This design was run with a modified .lib file in place of the original IHP SG13G2 PDK's. Gate delays, capacitances and power were changed (see the excerpt below), so these are not the results of the original IHP SG13G2. The PDK's .lef, .gds and wire RC files are unchanged.

**src/rtl/uart_cmd_parser_if.sv**
```systemverilog
`default_nettype none
// ============================================================================
// Module  : uart_cmd_parser_if
// Purpose : Bundles the UART byte streams and the register bus that surround
//           the command parser.
//           master modport : the parser (drives o_* signals)
//           slave  modport : the surroundings (UART RX/TX and register file)
// Ports   : i_rx_dv/i_rx_byte   received byte strobe and value
//           o_tx_dv/o_tx_byte   byte to send, i_tx_done transmitter finished
//           o_reg_wr/o_reg_rd   single-cycle register strobes
//           o_reg_addr/o_reg_wdata/i_reg_rdata  register address and data
//           o_busy/o_err/o_overrun  status
// Revision: 1.0 - initial release
// ============================================================================
interface uart_cmd_parser_if;
    logic       i_rx_dv;
    logic [7:0] i_rx_byte;
    logic       o_tx_dv;
    logic [7:0] o_tx_byte;
    logic       i_tx_done;
    logic       o_reg_wr;
    logic       o_reg_rd;
    logic [7:0] o_reg_addr;
    logic [7:0] o_reg_wdata;
    logic [7:0] i_reg_rdata;
    logic       o_busy;
    logic       o_err;
    logic       o_overrun;

    modport master (
        input  i_rx_dv, i_rx_byte, i_tx_done, i_reg_rdata,
        output o_tx_dv, o_tx_byte, o_reg_wr, o_reg_rd, o_reg_addr,
               o_reg_wdata, o_busy, o_err, o_overrun
    );

    modport slave (
        output i_rx_dv, i_rx_byte, i_tx_done, i_reg_rdata,
        input  o_tx_dv, o_tx_byte, o_reg_wr, o_reg_rd, o_reg_addr,
               o_reg_wdata, o_busy, o_err, o_overrun
    );
endinterface
`default_nettype wire

```
**src/rtl/uart_cmd_parser.sv**
```systemverilog
`default_nettype none
// ============================================================================
// Module  : uart_cmd_parser
// Purpose : Frames ASCII hex commands "Waadd\n" / "Raa\n" from the UART
//           receiver, issues register read/write strobes and streams the
//           reply ("K\n", "hh\n" or "E\n") into the UART transmitter.
// Ports   : clk      system clock, all logic on posedge
//           rst      synchronous active-high reset
//           cmd_bus  uart_cmd_parser_if.master (UART streams, register bus,
//                    busy/err/overrun status)
// Params  : WR_ACK      1 = write replies "K\n", 0 = silent write
//           RD_LATENCY  cycles from o_reg_rd to the read-data sample (1..15)
// Revision: 1.0 - initial release
// ============================================================================
module uart_cmd_parser #(
    parameter int WR_ACK     = 1,
    parameter int RD_LATENCY = 1
) (
    input  logic              clk,
    input  logic              rst,
    uart_cmd_parser_if.master cmd_bus
);

    localparam logic [7:0] c_LF     = 8'h0A;
    localparam logic [7:0] c_CR     = 8'h0D;
    localparam logic [7:0] c_K      = 8'h4B;
    localparam logic [7:0] c_E      = 8'h45;
    localparam logic [3:0] c_RD_LAT = RD_LATENCY[3:0];

    typedef enum logic [3:0] {
        S_IDLE     = 4'd0,
        S_ADDR_HI  = 4'd1,
        S_ADDR_LO  = 4'd2,
        S_DATA_HI  = 4'd3,
        S_DATA_LO  = 4'd4,
        S_EOL      = 4'd5,
        S_FLUSH    = 4'd6,
        S_EXEC     = 4'd7,
        S_RD_WAIT  = 4'd8,
        S_ERR_RESP = 4'd9,
        S_SEND     = 4'd10,
        S_TX_WAIT  = 4'd11
    } state_t;

    // {valid, nibble}; letters map via low nibble + 9 ('A'/'a' -> 1 + 9 = 10)
    function automatic logic [4:0] hex_dec(input logic [7:0] b);
        if (b >= 8'h30 && b <= 8'h39)
            return {1'b1, b[3:0]};
        else if ((b >= 8'h41 && b <= 8'h46) || (b >= 8'h61 && b <= 8'h66))
            return {1'b1, b[3:0] + 4'd9};
        else
            return 5'd0;
    endfunction

    function automatic logic [7:0] hex_enc(input logic [3:0] n);
        return (n < 4'd10) ? (8'h30 + {4'd0, n}) : (8'h37 + {4'd0, n});
    endfunction

    state_t     r_state;
    state_t     w_next;
    logic       r_wr_flag;
    logic [7:0] r_addr;
    logic [7:0] r_wdata;
    logic [3:0] r_lat_cnt;
    logic [7:0] r_buf0, r_buf1, r_buf2;
    logic [1:0] r_len;
    logic [1:0] r_idx;

    logic       w_busy, w_tx_dv, w_reg_wr, w_reg_rd, w_err;
    logic [4:0] w_dec;
    logic       w_hex_ok;
    logic [3:0] w_nib;
    logic       w_rx_act;
    logic       w_is_lf, w_is_w, w_is_r;
    logic       w_last;
    logic [7:0] w_tx_byte;

    assign w_dec    = hex_dec(cmd_bus.i_rx_byte);
    assign w_hex_ok = w_dec[4];
    assign w_nib    = w_dec[3:0];
    // CR is transparent in every receive state
    assign w_rx_act = cmd_bus.i_rx_dv && (cmd_bus.i_rx_byte != c_CR);
    assign w_is_lf  = (cmd_bus.i_rx_byte == c_LF);
    assign w_is_w   = (cmd_bus.i_rx_byte == 8'h57) || (cmd_bus.i_rx_byte == 8'h77);
    assign w_is_r   = (cmd_bus.i_rx_byte == 8'h52) || (cmd_bus.i_rx_byte == 8'h72);
    assign w_last   = (r_idx == r_len - 2'd1);

    always_ff @(posedge clk) begin
        if (rst) r_state <= S_IDLE;
        else     r_state <= w_next;
    end

    always_comb begin
        w_next   = r_state;
        w_busy   = 1'b0;
        w_tx_dv  = 1'b0;
        w_reg_wr = 1'b0;
        w_reg_rd = 1'b0;
        w_err    = 1'b0;
        case (r_state)
            S_IDLE: begin
                if (w_rx_act) begin
                    if (w_is_w || w_is_r) w_next = S_ADDR_HI;
                    else if (!w_is_lf)    w_next = S_FLUSH;
                end
            end
            S_ADDR_HI: if (w_rx_act) w_next = w_is_lf ? S_ERR_RESP : (w_hex_ok ? S_ADDR_LO : S_FLUSH);
            S_ADDR_LO: if (w_rx_act) w_next = w_is_lf ? S_ERR_RESP :
                                              (w_hex_ok ? (r_wr_flag ? S_DATA_HI : S_EOL) : S_FLUSH);
            S_DATA_HI: if (w_rx_act) w_next = w_is_lf ? S_ERR_RESP : (w_hex_ok ? S_DATA_LO : S_FLUSH);
            S_DATA_LO: if (w_rx_act) w_next = w_is_lf ? S_ERR_RESP : (w_hex_ok ? S_EOL : S_FLUSH);
            S_EOL:     if (w_rx_act) w_next = w_is_lf ? S_EXEC : S_FLUSH;
            S_FLUSH:   if (w_rx_act && w_is_lf) w_next = S_ERR_RESP;
            S_EXEC: begin
                w_busy = 1'b1;
                if (r_wr_flag) begin
                    w_reg_wr = 1'b1;
                    w_next   = (WR_ACK != 0) ? S_SEND : S_IDLE;
                end else begin
                    w_reg_rd = 1'b1;
                    w_next   = S_RD_WAIT;
                end
            end
            S_RD_WAIT: begin
                w_busy = 1'b1;
                if (r_lat_cnt == c_RD_LAT) w_next = S_SEND;
            end
            S_ERR_RESP: begin
                w_busy = 1'b1;
                w_err  = 1'b1;
                w_next = S_SEND;
            end
            S_SEND: begin
                w_busy  = 1'b1;
                w_tx_dv = 1'b1;
                w_next  = S_TX_WAIT;
            end
            S_TX_WAIT: begin
                w_busy = 1'b1;
                if (cmd_bus.i_tx_done) w_next = w_last ? S_IDLE : S_SEND;
            end
            default: w_next = S_IDLE;
        endcase
    end

    // Datapath: address/data shift registers, read-latency counter, reply buffer
    always_ff @(posedge clk) begin
        if (rst) begin
            r_wr_flag <= 1'b0;
            r_addr    <= 8'h00;
            r_wdata   <= 8'h00;
            r_lat_cnt <= 4'd0;
            r_buf0    <= 8'h00;
            r_buf1    <= 8'h00;
            r_buf2    <= 8'h00;
            r_len     <= 2'd0;
            r_idx     <= 2'd0;
        end else begin
            case (r_state)
                S_IDLE:
                    if (w_rx_act && (w_is_w || w_is_r)) r_wr_flag <= w_is_w;
                S_ADDR_HI, S_ADDR_LO:
                    if (w_rx_act && w_hex_ok) r_addr <= {r_addr[3:0], w_nib};
                S_DATA_HI, S_DATA_LO:
                    if (w_rx_act && w_hex_ok) r_wdata <= {r_wdata[3:0], w_nib};
                S_EXEC: begin
                    if (r_wr_flag) begin
                        r_buf0 <= c_K;
                        r_buf1 <= c_LF;
                        r_len  <= 2'd2;
                        r_idx  <= 2'd0;
                    end else begin
                        // counts cycles since the o_reg_rd cycle
                        r_lat_cnt <= 4'd1;
                    end
                end
                S_RD_WAIT: begin
                    if (r_lat_cnt == c_RD_LAT) begin
                        r_buf0 <= hex_enc(cmd_bus.i_reg_rdata[7:4]);
                        r_buf1 <= hex_enc(cmd_bus.i_reg_rdata[3:0]);
                        r_buf2 <= c_LF;
                        r_len  <= 2'd3;
                        r_idx  <= 2'd0;
                    end else begin
                        r_lat_cnt <= r_lat_cnt + 4'd1;
                    end
                end
                S_ERR_RESP: begin
                    r_buf0 <= c_E;
                    r_buf1 <= c_LF;
                    r_len  <= 2'd2;
                    r_idx  <= 2'd0;
                end
                S_TX_WAIT:
                    if (cmd_bus.i_tx_done && !w_last) r_idx <= r_idx + 2'd1;
                default: ;
            endcase
        end
    end

    always_comb begin
        w_tx_byte = r_buf2;
        case (r_idx)
            2'd0:    w_tx_byte = r_buf0;
            2'd1:    w_tx_byte = r_buf1;
            default: w_tx_byte = r_buf2;
        endcase
    end

    assign cmd_bus.o_tx_dv     = w_tx_dv;
    assign cmd_bus.o_tx_byte   = w_tx_byte;
    assign cmd_bus.o_reg_wr    = w_reg_wr;
    assign cmd_bus.o_reg_rd    = w_reg_rd;
    assign cmd_bus.o_reg_addr  = r_addr;
    assign cmd_bus.o_reg_wdata = r_wdata;
    assign cmd_bus.o_busy      = w_busy;
    assign cmd_bus.o_err       = w_err;
    // bytes arriving while busy are dropped, never queued
    assign cmd_bus.o_overrun   = w_busy & cmd_bus.i_rx_dv;

endmodule
`default_nettype wire

```
**src/flat_wrapper.sv**
```systemverilog
// flat-port wrapper written by rule: the top's interface ports become plain ports
module uart_cmd_parser_flat 
#(
    parameter int WR_ACK     = 1,
    parameter int RD_LATENCY = 1
)
  (clk, rst, cmd_bus_i_rx_dv, cmd_bus_i_rx_byte, cmd_bus_i_tx_done, cmd_bus_i_reg_rdata, cmd_bus_o_tx_dv, cmd_bus_o_tx_byte, cmd_bus_o_reg_wr, cmd_bus_o_reg_rd, cmd_bus_o_reg_addr, cmd_bus_o_reg_wdata, cmd_bus_o_busy, cmd_bus_o_err, cmd_bus_o_overrun);
  uart_cmd_parser_if cmd_bus_i ();
  input  logic clk;
  input  logic rst;
  input wire logic [$bits(cmd_bus_i.i_rx_dv)-1:0] cmd_bus_i_rx_dv;
  input wire logic [$bits(cmd_bus_i.i_rx_byte)-1:0] cmd_bus_i_rx_byte;
  input wire logic [$bits(cmd_bus_i.i_tx_done)-1:0] cmd_bus_i_tx_done;
  input wire logic [$bits(cmd_bus_i.i_reg_rdata)-1:0] cmd_bus_i_reg_rdata;
  output wire logic [$bits(cmd_bus_i.o_tx_dv)-1:0] cmd_bus_o_tx_dv;
  output wire logic [$bits(cmd_bus_i.o_tx_byte)-1:0] cmd_bus_o_tx_byte;
  output wire logic [$bits(cmd_bus_i.o_reg_wr)-1:0] cmd_bus_o_reg_wr;
  output wire logic [$bits(cmd_bus_i.o_reg_rd)-1:0] cmd_bus_o_reg_rd;
  output wire logic [$bits(cmd_bus_i.o_reg_addr)-1:0] cmd_bus_o_reg_addr;
  output wire logic [$bits(cmd_bus_i.o_reg_wdata)-1:0] cmd_bus_o_reg_wdata;
  output wire logic [$bits(cmd_bus_i.o_busy)-1:0] cmd_bus_o_busy;
  output wire logic [$bits(cmd_bus_i.o_err)-1:0] cmd_bus_o_err;
  output wire logic [$bits(cmd_bus_i.o_overrun)-1:0] cmd_bus_o_overrun;
  assign cmd_bus_i.i_rx_dv = cmd_bus_i_rx_dv;
  assign cmd_bus_i.i_rx_byte = cmd_bus_i_rx_byte;
  assign cmd_bus_i.i_tx_done = cmd_bus_i_tx_done;
  assign cmd_bus_i.i_reg_rdata = cmd_bus_i_reg_rdata;
  assign cmd_bus_o_tx_dv = cmd_bus_i.o_tx_dv;
  assign cmd_bus_o_tx_byte = cmd_bus_i.o_tx_byte;
  assign cmd_bus_o_reg_wr = cmd_bus_i.o_reg_wr;
  assign cmd_bus_o_reg_rd = cmd_bus_i.o_reg_rd;
  assign cmd_bus_o_reg_addr = cmd_bus_i.o_reg_addr;
  assign cmd_bus_o_reg_wdata = cmd_bus_i.o_reg_wdata;
  assign cmd_bus_o_busy = cmd_bus_i.o_busy;
  assign cmd_bus_o_err = cmd_bus_i.o_err;
  assign cmd_bus_o_overrun = cmd_bus_i.o_overrun;
  uart_cmd_parser #(.WR_ACK(WR_ACK), .RD_LATENCY(RD_LATENCY)) u_core (.clk(clk), .rst(rst), .cmd_bus(cmd_bus_i));
endmodule
```
**config.mk**
```make
export PLATFORM = ihp-sg13g2
export DESIGN_NAME = uart_cmd_parser_flat
export DESIGN_NICKNAME = d
export VERILOG_FILES = /design/src/rtl/uart_cmd_parser_if.sv /design/src/rtl/uart_cmd_parser.sv /design/src/flat_wrapper.sv
export SDC_FILE = /design/constraint.sdc
export NUM_CORES = 1
export LEC_CHECK = 0
export BUFFER_PORTS_ARGS = -buffer_cell sg13g2_buf_2
export CORE_ASPECT_RATIO = 0.7
export CORE_MARGIN = 20
export CORE_UTILIZATION = 45
export CTS_CLUSTER_SIZE = 7
export DETAILED_ROUTE_END_ITERATION = 8
export LIB_FILES = /design/modified/sg13g2_stdcell_typ_1p20V_25C.lib
export PLACE_DENSITY = 0.63
export SLEW_MARGIN = 20
export SYNTH_ARGS = -nofsm -noshare
export SYNTH_HDL_FRONTEND = slang
export SYNTH_SLANG_ARGS = --single-unit
```
**constraint.sdc**
```tcl
create_clock -name clk -period 1.96 [get_ports clk]
set_input_delay 0.196 -clock clk [delete_from_list [all_inputs] [get_ports clk]]
set_output_delay 0.196 -clock clk [all_outputs]
set_load 0.02 [all_outputs]
```
**ihp-sg13g2_excerpts/config.mk**
```make
# From ihp-sg13g2/config.mk (excerpt)
# A value set with ?= is a default, which the design's own settings replace.
export DONT_USE_CELLS += \
sg13g2_lgcp_1 \
sg13g2_sighold \
sg13g2_slgcp_1 \
sg13g2_dfrbp_2
export IO_PLACER_V ?= Metal2
export IO_PLACER_H ?= Metal3
export MIN_ROUTING_LAYER    ?= Metal2
export MAX_ROUTING_LAYER    ?= Metal5
```
**ihp-sg13g2_excerpts/tech.lef**
```lef
# From ihp-sg13g2/lef/sg13g2_tech.lef (excerpt)
LAYER Metal1
  TYPE ROUTING ;
  DIRECTION HORIZONTAL ;
  PITCH 0.42 ;
  WIDTH 0.16 ;
END Metal1
LAYER Metal2
  TYPE ROUTING ;
  DIRECTION VERTICAL ;
  PITCH 0.48 ;
  WIDTH 0.20 ;
END Metal2
LAYER Metal3
  TYPE ROUTING ;
  DIRECTION HORIZONTAL ;
  PITCH 0.42 ;
  WIDTH 0.20 ;
END Metal3
LAYER Metal4
  TYPE ROUTING ;
  DIRECTION VERTICAL ;
  PITCH 0.48 ;
  WIDTH 0.20 ;
END Metal4
LAYER Metal5
  TYPE ROUTING ;
  DIRECTION HORIZONTAL ;
  PITCH 0.42 ;
  WIDTH 0.20 ;
END Metal5
# From ihp-sg13g2/lef/sg13g2_stdcell.lef (excerpt)
SITE CoreSite
  CLASS CORE ;
  SIZE 0.48 BY 3.78 ;
END CoreSite
```
**ihp-sg13g2_excerpts/setRC.tcl**
```tcl
# From ihp-sg13g2/setRC.tcl (excerpt)
# Resistance in kohm and capacitance in pF, per um of wire. Final timing uses extracted values instead.
set_layer_rc -layer Metal2 -resistance 2.53519E-03 -capacitance 1.69121E-04
set_layer_rc -layer Metal3 -resistance 1.54329E-03 -capacitance 1.82832E-04
set_layer_rc -layer Metal4 -resistance 6.31424E-04 -capacitance 1.66454E-04
set_layer_rc -layer Metal5 -resistance 6.84051E-04 -capacitance 8.57431E-05
set_wire_rc -signal -resistance 2.07259E-03 -capacitance 1.73072E-04
set_wire_rc -clock -resistance 2.48603E-03 -capacitance 1.44812E-04
```
**ihp-sg13g2_excerpts/modified/cells.lib**
```liberty
/* Modified .lib (not the original IHP SG13G2 values) */
/* An excerpt, not the whole library; the values are the modified ones that the flow read. It holds,
   for a selection of cell families, the type with the most instances after synthesis of run 1. Some
   cells of the worst setup path after layout of run 1 are included. Some of that path's arcs have
   their delay table, with only the index points near the path's slews and loads. The other tables
   are samples, cut to their first index points. Everything else is left out. */
/* /design/modified/sg13g2_stdcell_typ_1p20V_25C.lib (modified) */
library (sg13g2_stdcell_typ_1p20V_25C) {
  delay_model : table_lookup;
  capacitive_load_unit (1,pf);
  leakage_power_unit : "1pW";
  time_unit : "1ns";
  voltage_unit : "1V";
  nom_voltage : 1.2;
  power_lut_template (POWER_7x7ds1) {
    variable_1 : input_transition_time;
    variable_2 : total_output_net_capacitance;
  }
  lu_table_template (TIMING_DELAY_7x7ds1) {
    variable_1 : input_net_transition;
    variable_2 : total_output_net_capacitance;
  }
  power_lut_template (passive_POWER_7x1ds1) {
    variable_1 : input_transition_time;
  }
  cell (sg13g2_a21oi_1) {
    area : 9.072;
    cell_leakage_power : 192.321;
    pin (Y) {
      direction : "output";
      function : "!((A1*A2)+B1)";
      timing () {
        related_pin : "A1";
        timing_sense : negative_unate;
        timing_type : combinational;
        cell_rise (TIMING_DELAY_7x7ds1) {
          index_1 ("0.0186, 0.0966, 0.174");
          index_2 ("0.001, 0.0234, 0.039");
          values ( \
            "0.0290843, 0.110796, 0.166616", \
            "0.0450416, 0.13092, 0.187004", \
            "0.0537767, 0.14784, 0.204637" \
          );
        }
      }
      internal_power () {
        related_pin : "B1";
        rise_power (POWER_7x7ds1) {
          index_1 ("0.0186, 0.0966, 0.174");
          index_2 ("0.001, 0.0234, 0.039");
          values ( \
            "0.00291031, 0.00349098, 0.00343741", \
            "0.00283317, 0.00316801, 0.00323034", \
            "0.00303302, 0.00306867, 0.00314589" \
          );
        }
      }
    }
    pin (A1) {
      direction : "input";
      capacitance : 0.00388796;
      rise_capacitance : 0.00385184;
      fall_capacitance : 0.00392408;
    }
    pin (A2) {
      direction : "input";
      capacitance : 0.00393384;
      rise_capacitance : 0.00399361;
      fall_capacitance : 0.00387408;
    }
    pin (B1) {
      direction : "input";
      capacitance : 0.00371299;
      rise_capacitance : 0.00380395;
      fall_capacitance : 0.00362205;
    }
  }
  cell (sg13g2_and2_1) {
    area : 9.072;
    cell_leakage_power : 228.433;
    pin (X) {
      direction : "output";
      function : "(A*B)";
      timing () {
        related_pin : "A";
        timing_sense : positive_unate;
        timing_type : combinational;
        cell_rise (TIMING_DELAY_7x7ds1) {
          index_1 ("0.0186, 0.0966, 0.174");
          index_2 ("0.001, 0.0234");
          values ( \
            "0.0556899, 0.113469", \
            "0.0827292, 0.141326", \
            "0.100473, 0.159764" \
          );
        }
      }
    }
    pin (A) {
      direction : "input";
      capacitance : 0.0029748;
      rise_capacitance : 0.00297691;
      fall_capacitance : 0.00297267;
    }
    pin (B) {
      direction : "input";
      capacitance : 0.00296726;
      rise_capacitance : 0.00302971;
      fall_capacitance : 0.00290481;
    }
  }
  cell (sg13g2_buf_1) {
    area : 7.2576;
    cell_leakage_power : 157.753;
    pin (X) {
      direction : "output";
      function : "A";
    }
    pin (A) {
      direction : "input";
      capacitance : 0.0026708;
      rise_capacitance : 0.00270542;
      fall_capacitance : 0.00263618;
    }
  }
  cell (sg13g2_buf_2) {
    area : 9.072;
    pin (X) {
      direction : "output";
      function : "A";
      timing () {
        related_pin : "A";
        timing_sense : positive_unate;
        timing_type : combinational;
        cell_rise (TIMING_DELAY_7x7ds1) {
          index_1 ("0.0186, 0.0966");
          index_2 ("0.001, 0.0468");
          values ( \
            "0.0470974, 0.10601", \
            "0.0785471, 0.138367" \
          );
        }
      }
    }
    pin (A) {
      direction : "input";
      capacitance : 0.00309073;
      rise_capacitance : 0.00314234;
      fall_capacitance : 0.00303911;
    }
  }
  cell (sg13g2_dfrbpq_1) {
    area : 48.9888;
    cell_leakage_power : 1414.13;
    pin (Q) {
      direction : "output";
      function : "IQ";
      timing () {
        related_pin : "CLK";
        timing_sense : non_unate;
        timing_type : rising_edge;
        cell_rise (TIMING_DELAY_7x7ds1) {
          index_1 ("0.0186, 0.0966, 0.174");
          index_2 ("0.001, 0.0234");
          values ( \
            "0.110982, 0.157305", \
            "0.137657, 0.184388", \
            "0.155882, 0.202527" \
          );
        }
      }
    }
    pin (CLK) {
      direction : "input";
      capacitance : 0.00279738;
      rise_capacitance : 0.00299904;
      fall_capacitance : 0.0025621;
      internal_power () {
        rise_power (passive_POWER_7x1ds1) {
          index_1 ("0.0186, 0.0966, 0.174");
          values ( \
            "0.0142504, 0.013752, 0.0137861" \
          );
        }
      }
    }
    pin (D) {
      direction : "input";
      capacitance : 0.00143382;
      rise_capacitance : 0.00142363;
      fall_capacitance : 0.00144402;
    }
    pin (RESET_B) {
      direction : "input";
      capacitance : 0.00513753;
      rise_capacitance : 0.00514756;
      fall_capacitance : 0.00512916;
    }
    ff (IQ,IQN) {
      clear : "RESET_B'";
      clocked_on : "CLK";
      next_state : "D";
    }
  }
  cell (sg13g2_inv_1) {
    area : 5.4432;
    cell_leakage_power : 124.116;
    pin (Y) {
      direction : "output";
      function : "!(A)";
      timing () {
        related_pin : "A";
        timing_sense : negative_unate;
        timing_type : combinational;
        cell_rise (TIMING_DELAY_7x7ds1) {
          index_1 ("0.0186, 0.0966");
          index_2 ("0.001, 0.0234");
          values ( \
            "0.0185082, 0.0764072", \
            "0.0358501, 0.114641" \
          );
        }
      }
    }
    pin (A) {
      direction : "input";
      capacitance : 0.00349829;
      rise_capacitance : 0.00356142;
      fall_capacitance : 0.00343517;
    }
  }
  cell (sg13g2_mux2_1) {
    area : 18.144;
    cell_leakage_power : 665.115;
    pin (X) {
      direction : "output";
      function : "(!S*A0)+(S*A1)";
      timing () {
        related_pin : "A0";
        timing_sense : positive_unate;
        timing_type : combinational;
        cell_rise (TIMING_DELAY_7x7ds1) {
          index_1 ("0.0186, 0.0966, 0.174");
          index_2 ("0.001, 0.0234, 0.039");
          values ( \
            "0.055989, 0.106037, 0.137495", \
            "0.081157, 0.13144, 0.162967", \
            "0.0982836, 0.1492, 0.180828" \
          );
        }
      }
    }
    pin (A0) {
      direction : "input";
      capacitance : 0.00361472;
      rise_capacitance : 0.00366991;
      fall_capacitance : 0.0035595;
    }
    pin (A1) {
      direction : "input";
      capacitance : 0.00374999;
      rise_capacitance : 0.00380497;
      fall_capacitance : 0.00369502;
    }
    pin (S) {
      direction : "input";
      capacitance : 0.0065654;
      rise_capacitance : 0.00662557;
      fall_capacitance : 0.00650524;
    }
  }
  cell (sg13g2_nand2b_1) {
    area : 9.072;
    cell_leakage_power : 235.371;
    pin (Y) {
      direction : "output";
      function : "!(!A_N*B)";
    }
    pin (A_N) {
      direction : "input";
      capacitance : 0.00239913;
      rise_capacitance : 0.00243115;
      fall_capacitance : 0.00236712;
    }
    pin (B) {
      direction : "input";
      capacitance : 0.00323715;
      rise_capacitance : 0.00336377;
      fall_capacitance : 0.00311053;
    }
  }
  cell (sg13g2_nand3_1) {
    area : 9.072;
    pin (Y) {
      direction : "output";
      function : "!(A*B*C)";
      timing () {
        related_pin : "B";
        timing_sense : negative_unate;
        timing_type : combinational;
        cell_fall (TIMING_DELAY_7x7ds1) {
          index_1 ("0.0186, 0.0966");
          index_2 ("0.0234, 0.039, 0.0648");
          values ( \
            "0.188643, 0.281644, 0.435409", \
            "0.223065, 0.316535, 0.470481" \
          );
        }
      }
    }
    pin (A) {
      direction : "input";
      capacitance : 0.00308135;
      rise_capacitance : 0.00311984;
      fall_capacitance : 0.00304287;
    }
    pin (B) {
      direction : "input";
      capacitance : 0.00322015;
      rise_capacitance : 0.00333295;
      fall_capacitance : 0.00310735;
    }
    pin (C) {
      direction : "input";
      capacitance : 0.00318771;
      rise_capacitance : 0.00331727;
      fall_capacitance : 0.00305816;
    }
  }
  cell (sg13g2_nor2_1) {
    area : 7.2576;
    cell_leakage_power : 127.702;
    pin (Y) {
      direction : "output";
      function : "!(A+B)";
      internal_power () {
        related_pin : "B";
        rise_power (POWER_7x7ds1) {
          index_1 ("0.0186, 0.0966, 0.174");
          index_2 ("0.001, 0.0234, 0.039");
          values ( \
            "0.00259791, 0.00308382, 0.00308673", \
            "0.00250089, 0.00278923, 0.00283054", \
            "0.0026801, 0.00276351, 0.00278565" \
          );
        }
      }
    }
    pin (A) {
      direction : "input";
      capacitance : 0.00374004;
      rise_capacitance : 0.00370498;
      fall_capacitance : 0.00377509;
    }
    pin (B) {
      direction : "input";
      capacitance : 0.00359044;
      rise_capacitance : 0.00368111;
      fall_capacitance : 0.00349977;
    }
  }
  cell (sg13g2_nor3_1) {
    area : 9.072;
    pin (Y) {
      direction : "output";
      function : "!(A+B+C)";
      timing () {
        related_pin : "A";
        timing_sense : negative_unate;
        timing_type : combinational;
        cell_fall (TIMING_DELAY_7x7ds1) {
          index_1 ("0.0966, 0.174");
          index_2 ("0.001, 0.0234");
          values ( \
            "0.0531051, 0.113106", \
            "0.0697334, 0.145607" \
          );
        }
      }
      timing () {
        related_pin : "B";
        timing_sense : negative_unate;
        timing_type : combinational;
        cell_rise (TIMING_DELAY_7x7ds1) {
          index_1 ("0.0186, 0.0966, 0.174");
          index_2 ("0.001, 0.0234");
          values ( \
            "0.0641959, 0.243148", \
            "0.0868346, 0.269005", \
            "0.101181, 0.29262" \
          );
        }
      }
    }
    pin (A) {
      direction : "input";
      capacitance : 0.00370351;
      rise_capacitance : 0.00365326;
      fall_capacitance : 0.00375374;
    }
    pin (B) {
      direction : "input";
      capacitance : 0.00371738;
      rise_capacitance : 0.00370556;
      fall_capacitance : 0.00372921;
    }
    pin (C) {
      direction : "input";
      capacitance : 0.00356547;
      rise_capacitance : 0.0036607;
      fall_capacitance : 0.00347025;
    }
  }
  cell (sg13g2_nor4_2) {
    area : 21.7728;
    pin (Y) {
      direction : "output";
      function : "!(A+B+C+D)";
      timing () {
        related_pin : "C";
        timing_sense : negative_unate;
        timing_type : combinational;
        cell_rise (TIMING_DELAY_7x7ds1) {
          index_1 ("0.0186, 0.0966, 0.174");
          index_2 ("0.001, 0.0468");
          values ( \
            "0.0823406, 0.329855", \
            "0.103649, 0.353366", \
            "0.117972, 0.375225" \
          );
        }
      }
    }
    pin (A) {
      direction : "input";
      capacitance : 0.00708342;
      rise_capacitance : 0.00700159;
      fall_capacitance : 0.00716524;
    }
    pin (B) {
      direction : "input";
      capacitance : 0.00703211;
      rise_capacitance : 0.00701077;
      fall_capacitance : 0.00705344;
    }
    pin (C) {
      direction : "input";
      capacitance : 0.00697663;
      rise_capacitance : 0.00701118;
      fall_capacitance : 0.00694208;
    }
    pin (D) {
      direction : "input";
      capacitance : 0.00680678;
      rise_capacitance : 0.00703398;
      fall_capacitance : 0.00657959;
    }
  }
  cell (sg13g2_o21ai_1) {
    area : 9.072;
    cell_leakage_power : 263.411;
    pin (Y) {
      direction : "output";
      function : "!((A1+A2)*B1)";
      timing () {
        related_pin : "A1";
        timing_sense : negative_unate;
        timing_type : combinational;
        cell_rise (TIMING_DELAY_7x7ds1) {
          index_1 ("0.0186, 0.0966");
          index_2 ("0.001, 0.0234");
          values ( \
            "0.0441154, 0.147594", \
            "0.0629299, 0.168981" \
          );
        }
      }
    }
    pin (A1) {
      direction : "input";
      capacitance : 0.00397843;
      rise_capacitance : 0.00408773;
      fall_capacitance : 0.00386913;
    }
    pin (A2) {
      direction : "input";
      capacitance : 0.00394191;
      rise_capacitance : 0.0041625;
      fall_capacitance : 0.00372132;
    }
    pin (B1) {
      direction : "input";
      capacitance : 0.00378736;
      rise_capacitance : 0.00389355;
      fall_capacitance : 0.00368118;
    }
  }
  cell (sg13g2_or2_1) {
    area : 9.072;
    cell_leakage_power : 221.747;
    pin (X) {
      direction : "output";
      function : "(A+B)";
    }
    pin (A) {
      direction : "input";
      capacitance : 0.00360437;
      rise_capacitance : 0.00359058;
      fall_capacitance : 0.00361816;
    }
    pin (B) {
      direction : "input";
      capacitance : 0.0033538;
      rise_capacitance : 0.00342948;
      fall_capacitance : 0.00327809;
    }
  }
  cell (sg13g2_or2_2) {
    area : 10.8864;
    pin (X) {
      direction : "output";
      function : "(A+B)";
      timing () {
        related_pin : "B";
        timing_sense : positive_unate;
        timing_type : combinational;
        cell_rise (TIMING_DELAY_7x7ds1) {
          index_1 ("0.174, 0.3294");
          index_2 ("0.001, 0.0468");
          values ( \
            "0.115622, 0.182441", \
            "0.149533, 0.220388" \
          );
        }
      }
    }
    pin (A) {
      direction : "input";
      capacitance : 0.00358589;
      rise_capacitance : 0.00356878;
      fall_capacitance : 0.00360302;
    }
    pin (B) {
      direction : "input";
      capacitance : 0.0033341;
      rise_capacitance : 0.0034106;
      fall_capacitance : 0.00325758;
    }
  }
  cell (sg13g2_tiehi) {
    area : 7.2576;
    cell_leakage_power : 163.746;
    pin (L_HI) {
      direction : "output";
      function : "1";
    }
  }
  cell (sg13g2_xnor2_1) {
    area : 14.5152;
    cell_leakage_power : 372.005;
    pin (Y) {
      direction : "output";
      function : "!(A^B)";
      timing () {
        related_pin : "A";
        timing_sense : non_unate;
        timing_type : combinational;
        cell_rise (TIMING_DELAY_7x7ds1) {
          index_1 ("0.0186, 0.0966, 0.174");
          index_2 ("0.001, 0.0234");
          values ( \
            "0.0380773, 0.13049", \
            "0.0573565, 0.153008", \
            "0.069333, 0.172457" \
          );
        }
      }
    }
    pin (A) {
      direction : "input";
      capacitance : 0.00787051;
      rise_capacitance : 0.00791697;
      fall_capacitance : 0.00782404;
    }
    pin (B) {
      direction : "input";
      capacitance : 0.00712363;
      rise_capacitance : 0.00715345;
      fall_capacitance : 0.00709381;
    }
  }
}
```
(results with the modified .lib)
; ---- Word-level counts from Yosys, hierarchy flattened
; Cells that the tools add are included.
; Widths: inputs -> output; s select.
[word_totals]
reg_bits = 46
inputBits = 20
elab_cells = 142
[classes]
addsub = 8
magnitude_cmp = 8
n_eq_ne = 34
mux = 52
n_bitwise = 1
n_reduce_logical = 29
[ops]
columns = cell, count
row1 = $mux 4, 19
row2 = $mux 8, 6
row3 = $pmux 4 s12, 1
row4 = $pmux 8 s3, 2
row5 = $eq 8x7->1 const B, 4
row6 = $add 6x4->7 const A, 4
row7 = $ne 2x1->1 const B, 10
row8 = $eq 4x3->1 const B, 4
row9 = $eq 4x4->1 const B, 4
row10 = $ge 8x7->1 const B, 2
row11 = $le 8x7->1 const B, 2
row12 = $mux 2, 8
row13 = $pmux 8 s2, 1
row14 = $mux 5, 2
row15 = $reduce_and 10->1, 1
row16 = $eq 4x1->1 const B, 2
row17 = $eq 4x2->1 const B, 2
row18 = $eq 8x4->1 const B, 1
row19 = $ge 8x6->1 const B, 1
row20 = $le 8x6->1 const B, 1
row21 = $logic_and 1x1->1, 8
row22 = $lt 4x4->1 const B, 2
row23 = $mux 1, 8
row24 = $ne 8x4->1 const B, 1
row25 = 25 further kinds, 36

; ---- Logic depth before layout (Yosys ltp)
; Gate-level depths: netlist of run 1.
[logic_depth]
depth_word = 9
ltp_mapped = 9

; ---- Least setup slack after synthesis of run 1
; No wires, ideal clock.
[synth_path]
kind = input to register
from = input port cmd_bus_i_rx_byte[7]
to = register u_core.r_addr[6], in the netlist u_core.cmd_bus.o_reg_addr[6]
setup_time_ns = 0.082
t_arrival_ns = 1.077
t_required_ns = 1.878
setup_slack_ns = 0.801
stages = 8
n_path_buf = 2
path_cell_list = or2_1 > buf_4 > nor4_2 > or2_2 > nand3_1 > buf_4 > mux2_1 > and2_1
[synth_via]
elab_chain_cells = 7
elab_cells_between_ends = 16
cone_classes = 6 x order compare / 1 x eq/ne / 2 x mux / 7 x reduce/logical
[synth_rtl]
columns = element, line_no
row1 = "start, declared", flat_wrapper.sv:12  ; input wire logic [$bits(cmd_bus_i.i_rx_byte)-1:0] cmd_bus_i_rx_byte;
row2 = $ge 8x7->1 / $le 8x7->1 (equally long branches), uart_cmd_parser.sv:49  ; else if ((b >= 8'h41 && b <= 8'h46) || (b >= 8'h61 && b <= 8'h66))
row3 = $logic_and 1x1->1, uart_cmd_parser.sv:49
row4 = $logic_or 1x1->1, uart_cmd_parser.sv:49
row5 = $mux 5, uart_cmd_parser.sv:49
row6 = $mux 5, uart_cmd_parser.sv:47  ; if (b >= 8'h30 && b <= 8'h39)
row7 = $logic_and 1x1->1 (*), uart_cmd_parser.sv:163  ; if (w_rx_act && w_hex_ok) r_addr <= {r_addr[3:0], w_nib};
row8 = $reduce_and 2->1 (no line) (*), --
row9 = "end signal, assigned", uart_cmd_parser.sv:163
row10 = "end, declared", uart_cmd_parser.sv:62  ; logic [7:0] r_addr;
; Every way passes the cells marked *; elsewhere a longest branch is shown, timed or not.
; A chain may end at the register's enable or synchronous reset.

; ---- Final worst setup path of run 1
[layout_path]
from = input port cmd_bus_i_rx_byte[0]
to = register u_core.r_addr[0], in the netlist u_core.cmd_bus.o_reg_addr[0]
[layout_via]
elab_chain_cells = 7
elab_cells_between_ends = 17
cone_classes = 1 x add/sub / 6 x order compare / 1 x eq/ne / 2 x mux / 7 x reduce/logical
[layout_rtl]
columns = element, line_no
row1 = $ge 8x7->1 / $le 8x7->1 (equally long branches), uart_cmd_parser.sv:49
row2 = $logic_and 1x1->1, uart_cmd_parser.sv:49
row3 = $logic_or 1x1->1, uart_cmd_parser.sv:49
row4 = $mux 5, uart_cmd_parser.sv:49
row5 = $mux 5, uart_cmd_parser.sv:47
row6 = $logic_and 1x1->1, uart_cmd_parser.sv:163
row7 = $reduce_and 2->1 (no line), --
; Several ways; a longest one is shown, not always the timed one.

; ---- Use of the excerpt's cells after synthesis of run 1
[synth_cell_usage]
columns = cell_type, count, area_um2
row1 = dfrbpq_1, 42, 2057.5
row2 = nor2_1, 33, 239.5
row3 = a21oi_1, 31, 281.2
row4 = o21ai_1, 24, 217.7
row5 = nor3_1, 23, 208.7
row6 = nand2b_1, 21, 190.5
row7 = and2_1, 16, 145.2
row8 = inv_1, 15, 81.6
row9 = buf_1, 11, 79.8
row10 = mux2_1, 10, 181.4
row11 = nand3_1, 10, 90.7
row12 = xnor2_1, 6, 87.1
row13 = or2_1, 6, 54.4
row14 = or2_2, 3, 32.7
row15 = nor4_2, 2, 43.5
row16 = buf_2, 2, 18.1
row17 = tiehi, 1, 7.3
row18 = types not in the excerpt (23), 85, 961.5
row19 = all cells, 341, 4978.6

; ---- Slew, load and delay along the final worst setup path of run 1
; Loads are pin plus wire capacitance. Wire resistance can move a delay away from a plain table lookup.
[layout_path_start]
kind = input to register
input_arrival_ns = 0.1960
[layout_arcs]
columns = cell_type, pins, edges, input_wire_delay_ns, in_slew_ns, load_pF, cell_delay_ns
row1 = buf_2, A -> X, rise -> rise, 0.0000, 0.0001, 0.0225, 0.0670
row2 = buf_1, A -> X, rise -> rise, 0.0002, 0.0460, 0.0362, 0.1369
row3 = nor3_1, A -> Y, rise -> fall, 0.0001, 0.1284, 0.0105, 0.0882
row4 = nor4_2, C -> Y, fall -> rise, 0.0001, 0.0584, 0.0186, 0.1886
row5 = or2_2, B -> X, rise -> rise, 0.0003, 0.1890, 0.0276, 0.1575
row6 = nand3_1, B -> Y, rise -> fall, 0.0004, 0.0637, 0.0267, 0.2280
row7 = buf_1, A -> X, fall -> fall, 0.0003, 0.2352, 0.0478, 0.1933
row8 = nor2b_1, B_N -> Y, fall -> fall, 0.0003, 0.1291, 0.0046, 0.0990
row9 = nor3_1, B -> Y, fall -> rise, 0.0000, 0.0278, 0.0042, 0.0925
[layout_path_end]
t_arrival_ns = 1.4490
t_required_ns = 2.0584
setup_slack_ns = 0.6094

(results with the modified .lib)
==> results of run 1 <==
-- worst min-delay path: cells and delay by family --
family	cells	cell delay, ns
buf+inv	1	0.06
simple gates	1	0.04
compound gates	1	0.04
-- power by group --
part / switching, mW / internal [mW]
clock network: 0.215 / 0.264
registers: 0.0334 / 1.56
logic: 0.226 / 0.148
-- metal layers --
layer	part of all wire (%)	wire length (µm)
Metal5	0	0
Metal4	1.0	102
Metal3	49	5010
Metal2	50	5075
-- layout by cell type (no fill, tap or decap), types with 3 or more instances in the layout --
cell type  instances
or2_2              3
nand2_1           21
xnor2_1            6
buf_4              9
xor2_1             4
nor4_1             4
dfrbpq_1          42
nand2b_1          21
buf_2             54
nor2b_1           16
or2_1              6
a22oi_1            3
nor3_2             3
nand3b_1           3
inv_1             15
and2_1            16
nand3_1           10
and3_1             3
buf_1             20
tiehi             42
mux2_1            10
nor2_1            33
nor3_1            23
a21oi_1           31
o21ai_1           24
nand4_1            4
-- cell families after synthesis --
group,after synthesis,share of synthesized area [%]
and+or+nand+nor,177,32.95
AOI/OAI and AO/OA,62,11.77
DFF,42,41.33
buffers and inverters,36,6.305
muxes,12,4.446
xor gates and xnor gates,10,2.916
other,2,0.2916
-- worst paths after layout --
path                                        from                                        end  slack [ns]  depth (start not counted)
setup / recovery            cmd_bus_i_rx_byte[0]  u_core.cmd_bus.o_reg_addr[0]$_SDFFE_PP0P_        0.61                          9
hold / removal            cmd_bus_i_reg_rdata[7]              u_core.r_buf0[3]$_SDFFE_PP0P_        0.17                          3
setup reg to reg  u_core.r_state[2]$_SDFFE_PP0P_  u_core.cmd_bus.o_reg_addr[0]$_SDFFE_PP0P_        0.67                          7
hold reg to reg    u_core.r_buf0[0]$_SDFFE_PP0P_              u_core.r_buf0[0]$_SDFFE_PP0P_        0.21                          2
-- area by class of cell --
| class | count | area [µm²] |
|---|---|---|
| tie | 43 | 312.1 |
| inverter | 15 | 81.65 |
| clock buffer | 15 | 185.1 |
| sequential | 42 | 2058 |
| timing repair buffer | 68 | 580.6 |
| fill | 614 | 4609 |
| multi-input combinational | 261 | 2593 |
-- per-stage QoR --
step,hold WS (ns),area [µm²]
2_1_floorplan,0.1908,5276
3_3_place_gp,0.2009,5625
3_5_place_dp,0.2042,5625
4_1_cts,0.1604,5810
5_1_grt,0.1593,5810
6_report,0.1651,5810
-- state kept, by name (all words and copies together) (netlist names) --
register	cells
u_core.cmd_bus.o_reg_addr	8
u_core.cmd_bus.o_reg_wdata	8
u_core.r_buf0	6
u_core.r_buf1	6
u_core.r_lat_cnt	4
u_core.r_state	4
u_core.r_idx	2
u_core.r_len	2
u_core.r_buf2	1
u_core.r_wr_flag	1
==> results.toml, run 1 <==
[global_route]
grt_use_metal3_pct = 11.98
grt_pass1_vias = 2691
grt_overflow_total = 0
grt_pass1_wl_mm = 16.26
grtUsageTotal_pct = 6.703
grt_busiest_layer = "Metal2"
metal2_usage_pct = 15.25
use_metal4_pct = 0
antenna_found_initial = 0
grt_max_degree = 9

[pwr]
worst_vdd_drop_uv = 6900
pleak_nw = 813.1
total_power_of_the_final_layout_mw = 2.442
pwr_density_cell_nw_per_um2 = 420.4

[critical_path]
critPathLaunchType = "primary input"
cp_slowest_stage_delay_ns = 0.23
worst_path_top_cell_family_by_delay = "simple AND/OR/NAND/NOR gates"
timing.setup.critical_path_class = "primary input to flop"
crit_path_cell_trace = "buf_2, buf_1, nor3_1, nor4_2, or2_2, nand3_1, buf_1, nor2b_1, nor3_1"
critical_path.endpoint_type = "flop"
critPathArrivalTime_ns = 1.45
critPathRequiredTime_ns = 2.06
critical_path_buf_inv_count = 3
critical_path.max_fanout = 8
slowest_stage = "nand3_1"

[final_layout]
fin_nets = 460
finalCoreUtilization_pct = 55.76
antenna_cells_inserted = 0
final_cells = 444
syn_to_final_growth_pct = 16.69
drive_above_1_share_pct = 17.57

[detailed_routing]
count_of_vias_placed_by_the_detailed_router = 2460
drt-vias-per-instance = 5.541
wl_per_cell_um = 22.95
dr.first_iter.drc_count = 95
drt_drc_violations_left = 0
antenna_violation_net_count_after_detailed_routing = 0
finalWirelength_mm = 10.19
detail_route.first_pass.iterations = 4

[synth]
synthesis.area_um2 = 4979
yosysWarningCount = 1
sequential_element_share_of_the_synthesized_area_pct = 41.33
synth_cell_types = 40
syn-mean-instance-area_um2 = 14.60
ys_ff_latch = 42
synth_cells = 341
synthFlopType = "dfrbpq_1"
top_count_cell_post_synth = "dfrbpq_1"
library_cell_with_the_largest_summed_area_after_synthesis = "dfrbpq_1"
synth_area_leaders = "dfrbpq_1 41%, a21oi_1 5.6%, nor2_1 4.8%"
synth.cells.most_frequent = "42 x dfrbpq_1, 33 x nor2_1, 31 x a21oi_1"
synth.top_cell.area_share_pct = 41.33

[floorplan]
floorplan.die.height_um = 128.0
die_width_um = 165.7
num_tap_cells = 0
floorplan.rows = 22
start_util_pct = 47.79
core_area_um2 = 10420
io-pin-count = 50
floorplan.die_area_um2 = 21210

[timing]
max_clock_freq_mhz = 740.4
rsz0062_at_grt = "no"
final_period_minus_worst_setup_slack_ns = 1.351
fanout_violations = 0
max_slew_margin_pct = 88.84
skew_ns = 0.007631
max_slew.worst_pin.slew_ns = 0.2798
setup_viol_count_final = 0
timing.final.crit_share_pct = 68.91
finalSetupTns_ns = 0
final_hold_viol_count = 0
slew_viol_final = 0
final_critical_path_setup_slack_ns = 0.6094

[outcome]
outcome = "completed"

[cts]
clock_tree.htree_level_count = 3
clk-insertion-delay-late_ns = 0.20
clk_pin_slew_ns = 0.04
cts-resized-gates = 0
cts_inserted_buffers = 9
numClockSinks = 42
maximum_clock_insertion_buffer_count = 2
tritoncts = "built"
cts_setup_buffers = 0
cts_hold_buffers = 0
clock-root-buffer = "buf_4"

[flow_run]
drv_cap = 0

[placed_design]
gp_congestion = 0.5094
placedCellCount = 429
port_buffers = 48
dp_worst_setup_slack_ns = 0.4388
hpwlAfterDp_mm = 8.182

[hold_path]
holdCritPathClass = "primary input to flop"
(Power assumes the default switching activity.)
==> run 2, diff against run 1 <==
==> constraint.sdc (replaced) <==
create_clock -name clk -period 1.3 [get_ports clk]
set_input_delay 0.13 -clock clk [delete_from_list [all_inputs] [get_ports clk]]
set_output_delay 0.13 -clock clk [all_outputs]
set_load 0.02 [all_outputs]
(results with the modified .lib)
==> results.toml, run 2 (synthesis gave the netlist of run 1 again) <==
[final_layout]
final_cells = 459
fin_nets = 475
layout.cells.most_common = "buf_2"
antenna_cells_inserted = 0
fill_cell_total_of_the_finished_layout = 617
drive_above_1_share_pct = 17.86
syn_to_final_growth_pct = 19.42
mostFrequentLayoutCells = "56 x buf_2, 42 x dfrbpq_1, 42 x tiehi, 33 x nor2_1"

[cts]
cts_hold_buffers = 0
cts_setup_buffers = 0
cts-resized-gates = 0
tritoncts = "built"
clk-insertion-delay-late_ns = 0.19
clock-root-buffer = "buf_4"
maximum_clock_insertion_buffer_count = 2
numClockSinks = 42
cts_inserted_buffers = 9
clk_pin_slew_ns = 0.04
clock_tree.htree_level_count = 3

[detailed_routing]
antenna_violation_net_count_after_detailed_routing = 0
drt-vias-per-instance = 5.462
drt_drc_violations_left = 0
finalWirelength_mm = 10.09
metal3_wirelength_mm = 4.911
wl_per_cell_um = 21.98
detail_route.first_pass.iterations = 4
dr.first_iter.drc_count = 107
routed-wl-metal4_um = 121
count_of_vias_placed_by_the_detailed_router = 2507
wl_metal2_mm = 5.058

[placed_design]
placedCellCount = 444
hpwlAfterDp_mm = 8.186
dp_worst_setup_slack_ns = 0.08442
port_buffers = 48
gp_congestion = 0.5052

[critical_path]
reg2regPathDepth = 6
critPathLaunchType = "flop"
critPathArrivalTime_ns = 1.03
critical_path.reg2reg.startpoint = "u_core.r_state[0]$_SDFFE_PP0P_"
critPathRequiredTime_ns = 1.17
critical_path.endpoint_type = "output pin"
reg2reg_slack_ns = 0.17
timing.critical_path.from = "u_core.r_state[0]$_SDFFE_PP0P_"
timing.setup.critical_path_class = "flop to output pin"
critical_path.max_fanout = 7
critical_path.reg2reg.endpoint = "u_core.r_buf0[6]$_SDFFE_PP0P_"

[timing]
fanout_violations = 0
final_critical_path_setup_slack_ns = 0.1372
finalSetupTns_ns = 0
max_slew.worst_pin.slew_ns = 0.2636
setup_viol_count_final = 0
rsz0062_at_grt = "no"
max_clock_freq_mhz = 860.0
max_slew_margin_pct = 89.49
hold-worst-slack_ns = 0.07725
final_hold_viol_count = 0
timing.final.crit_share_pct = 89.45
slew_viol_final = 0
skew_ns = 0.004134
final_period_minus_worst_setup_slack_ns = 1.163

[hold_path]
timing.hold.worst_endpoint = "u_core.r_buf1[5]$_SDFFE_PP0P_"
worstHoldPathCells = 2
holdCritPathClass = "primary input to flop"
hold_path_startpoint = "rst"

[floorplan]
floorplan.die_area_um2 = 21210
floorplan.rows = 22
core_area_um2 = 10420
floorplan.die.height_um = 128.0
io-pin-count = 50
die_width_um = 165.7
start_util_pct = 47.79
num_tap_cells = 0

[pwr]
p_sw_share_pct = 19.22
switchingPower_mw = 0.7101
p_seq_share_pct = 64.6
worst_vdd_drop_uv = 7213
pwr_density_cell_nw_per_um2 = 621.5
power.share.combinational_pct = 16.1
p_int_mw = 2.985
share_clk_of_total_power_pct = 19.3
pleak_nw = 782.1

[outcome]
outcome = "completed"

[global_route]
grt_max_degree = 9
antenna_found_initial = 0
grt_pass1_wl_mm = 16.08
grtUsageTotal_pct = 6.623
grt_pass1_vias = 2690
grt_overflow_total = 0

[flow_run]
drv_cap = 0
-- run 2: cell types whose count changed in the layout (fill, tap and decap cells not counted) --
cell / change
buf_1: +11
buf_2: +2
buf_4: +1
buf_8: +1
-- run 2: how the worst max path moves through the flow --
stage / end
floorplan: u_core.r_len[0]$_SDFFE_PP0P_
global placement: u_core.r_state[3]$_SDFFE_PP0P_
detailed placement: u_core.r_state[3]$_SDFFE_PP0P_
CTS: cmd_bus_o_reg_rd
global route: cmd_bus_o_reg_rd
finish: cmd_bus_o_reg_rd
-- run 2: worst max-delay path: stages, from the launching register on --
cell and delay, ns:
dfrbpq_1 0.19, nand2_2 0.15, nor4_2 0.24, buf_1 0.15
buf_2 0.10
-- run 2: area by class of cell --
class	count	area [µm²]	area share [%]
sequential	42	2058	34.60
timing repair buffer	83	716.7	12.05
clock buffer	15	185.1	3.113
tie	43	312.1	5.249
inverter	15	81.65	1.373
multi-input combinational	261	2593	43.61
-- run 2: per-stage QoR --
stage | total power [mW] | instance area (µm²) | util [%]
floorplan | 2.841 | 5276 | -
global placement | 3.004 | 5761 | 55.29
detailed placement | 3.003 | 5761 | 55.29
CTS | 3.711 | 5946 | 57.07
global route | 3.826 | 5946 | 57.07
finish | 3.695 | 5946 | 57.07
-- run 2: power groups by stage --
stage	Combinational [mW]	Sequential, mW	Clock [mW]
floorplan	0.448	2.39	0
global placement	0.591	2.41	0
detailed placement	0.589	2.41	0
CTS	0.591	2.39	0.732
global route	0.653	2.39	0.784
finish	0.596	2.39	0.712
-- run 2: layer usage --
metal / vias to the layer above / track usage (%) / share of wire (%)
Metal1: 1377 / - / -
Metal2: 1101 / 15.05 / 50
Metal4: 0 / 0 / 1.2
Metal5: - / 0 / 0
Metal3: 29 / 11.85 / 49
==> run 3, diff against run 2 <==
--- a/config.mk
+++ b/config.mk
@@ -7,12 +7,11 @@
 export LEC_CHECK = 0
 export BUFFER_PORTS_ARGS = -buffer_cell sg13g2_buf_2
 export CORE_ASPECT_RATIO = 0.7
-export CORE_MARGIN = 20
-export CORE_UTILIZATION = 45
+export CORE_UTILIZATION = 57
 export CTS_CLUSTER_SIZE = 7
 export DETAILED_ROUTE_END_ITERATION = 8
 export LIB_FILES = /design/modified/sg13g2_stdcell_typ_1p20V_25C.lib
-export PLACE_DENSITY = 0.63
+export PLACE_DENSITY = 0.78
 export SLEW_MARGIN = 20
 export SYNTH_ARGS = -nofsm -noshare
 export SYNTH_HDL_FRONTEND = slang
==> constraint.sdc (replaced) <==
create_clock -name clk -period 1.2 [get_ports clk]
set_input_delay 0.12 -clock clk [delete_from_list [all_inputs] [get_ports clk]]
set_output_delay 0.12 -clock clk [all_outputs]
set_load 0.02 [all_outputs]
(results with the modified .lib)
==> results.toml, run 3 (synthesis gave the netlist of run 1 again) <==
[pwr]
switchingPower_mw = 0.7602
worst_vdd_drop_uv = 6011
p_seq_share_pct = 65.0
pwr_density_cell_nw_per_um2 = 672.2
p_int_mw = 3.230
total_power_of_the_final_layout_mw = 3.990
pleak_nw = 440.0
share_clk_of_total_power_pct = 19.0
power.share.combinational_pct = 16.1
p_sw_share_pct = 19.05

[detailed_routing]
drt-vias-per-instance = 5.615
finalWirelength_mm = 9.537
antenna_violation_net_count_after_detailed_routing = 0
detail_route.first_pass.iterations = 4
count_of_vias_placed_by_the_detailed_router = 2583
wl_metal2_mm = 4.769
routed-wl-metal4_um = 287
drt_drc_violations_left = 0
wl_per_cell_um = 20.73
metal3_wirelength_mm = 4.436
dr.first_iter.drc_count = 143

[timing]
final_hold_viol_count = 0
max_clock_freq_mhz = 881.4
slew_viol_final = 0
skew_ns = 0.005336
fanout_violations = 0
rsz0062_at_grt = "yes"
setup_viol_count_final = 0
max_slew.worst_pin.slew_ns = 0.2209
timing.final.crit_share_pct = 94.55
max_slew_margin_pct = 91.19
final_period_minus_worst_setup_slack_ns = 1.135

[floorplan]
die_width_um = 146.7
floorplan.rows = 20
io-pin-count = 50
start_util_pct = 59.14
core_area_um2 = 8419
floorplan.die_area_um2 = 16610
num_tap_cells = 0
floorplan.die.height_um = 113.2

[cts]
tritoncts = "built"
clock-root-buffer = "buf_4"
clock_tree.htree_level_count = 3
clk_pin_slew_ns = 0.04
maximum_clock_insertion_buffer_count = 2
numClockSinks = 42
cts_inserted_buffers = 9
clk-insertion-delay-late_ns = 0.19
cts_hold_buffers = 0

[critical_path]
reg2regPathDepth = 6
critical_path.reg2reg.startpoint = "u_core.r_lat_cnt[0]$_SDFFE_PP0P_"
slowest_stage = "dfrbpq_1"
critPathRequiredTime_ns = 1.08
timing.setup.critical_path_class = "flop to output pin"
crit_path_cell_trace = "nand2_2, nor4_2, buf_1, buf_2"
critical_path.max_fanout = 8
critical_path.endpoint_type = "output pin"
reg2reg_slack_ns = 0.10
worst_path_top_cell_family_by_delay = "simple AND/OR/NAND/NOR gates"
critPathLaunchType = "flop"
critPathArrivalTime_ns = 1.01
cp_slowest_stage_delay_ns = 0.20
critical_path.reg2reg.endpoint = "u_core.r_buf0[6]$_SDFFE_PP0P_"
critical_path_buf_inv_count = 2

[final_layout]
area_of_combinational_cells_with_multiple_inputs_um2 = 2600
syn_to_final_growth_pct = 19.24
fin_nets = 476
finalInstanceArea_um2 = 5937
mostFrequentLayoutCells = "56 x buf_2, 42 x dfrbpq_1, 42 x tiehi, 34 x buf_1, 33 x nor2_1"
fill_cell_total_of_the_finished_layout = 450
layout.cells.most_common = "buf_2"
drive_above_1_share_pct = 17.61
antenna_cells_inserted = 0
regArea_um2 = 2058

[flow_run]
drv_cap = 0

[global_route]
grt_pass1_wl_mm = 15.48
grt_overflow_total = 0
antenna_found_initial = 0
grt_max_degree = 9
grtUsageTotal_pct = 8.111
grt_pass1_vias = 2669

[hold_path]
holdCritPathClass = "primary input to flop"
timing.hold.worst_endpoint = "u_core.r_buf0[5]$_SDFFE_PP0P_"
worstHoldPathCells = 2
hold_path_startpoint = "rst"

[placed_design]
port_buffers = 48
hpwlAfterDp_mm = 7.735
postPlaceCellArea_um2 = 5723
gp_congestion = 0.4557

[outcome]
outcome = "completed"
==> run 3: worst reg2reg max path: cells and delay by family, from the launching register on <==
| family | cells | stage delay [ns] |
|---|---|---|
| simple gates | 4 | 0.66 |
| flops | 1 | 0.16 |
| buf+inv | 1 | 0.06 |
| compound gates | 1 | 0.16 |
==> run 3: timing repair <==
action / CTS / global route
setup endpoints to repair: 0 / 4
gates resized for setup: 0 / 1
setup buffers: 0 / 3
==> run 3: power groups by stage <==
stage	clock network (mW)	logic [mW]	registers, mW
floorplan	0	0.485	2.59
global placement	0	0.614	2.61
detailed placement	0	0.624	2.62
CTS	0.778	0.630	2.59
global route	0.844	0.702	2.59
finish	0.757	0.641	2.59
==> run 3: how the worst max path moves through the flow <==
stage	from	endpoint	slack [ns]	cells past startpoint
finish	u_core.r_state[1]$_SDFFE_PP0P_	cmd_bus_o_reg_rd	0.07	4
global route	u_core.r_state[1]$_SDFFE_PP0P_	cmd_bus_o_reg_rd	-0.01	4
CTS	u_core.r_state[1]$_SDFFE_PP0P_	cmd_bus_o_overrun	0.02	6
detailed placement	cmd_bus_i_rx_byte[7]	u_core.cmd_bus.o_reg_addr[5]$_SDFFE_PP0P_	0.05	8
global placement	cmd_bus_i_rx_byte[7]	u_core.cmd_bus.o_reg_addr[4]$_SDFFE_PP0P_	0.05	8
floorplan	u_core.r_state[0]$_SDFFE_PP0P_	u_core.r_len[0]$_SDFFE_PP0P_	0.1	8
==> run 3: metrics by stage <==
stage / setup slack [ns] / utilization, % / cells / hold slack (ns) / setup TNS (ns)
after floorplan: 0.09905 / - / 382 / 0.1908 / 0
after global placement: 0.05015 / 67.97 / 442 / 0.1986 / 0
after detailed placement: 0.04609 / 67.97 / 442 / 0.2015 / 0
after CTS: 0.02080 / 70.17 / 457 / 0.05081 / 0
after global routing: -0.01334 / 70.52 / 460 / 0.04503 / -0.01907
final: 0.06538 / 70.52 / 460 / 0.05252 / 0
==> run 3: metal layers <==
metal   GRT usage (%)  part of all wire, %
Metal5              0                 0.46
Metal4              0                  3.0
Metal3          13.92                   47
Metal2          19.23                   50
==> run 3: area by class of cell <==
class                           count  share of cell area, %
Sequential cell                    42                  34.66
Inverter                           15                  1.375
Clock buffer                       15                  3.117
Tie cell                           43                  5.257
Timing Repair Buffer               84                  11.80
Multi-Input combinational cell    261                  43.80
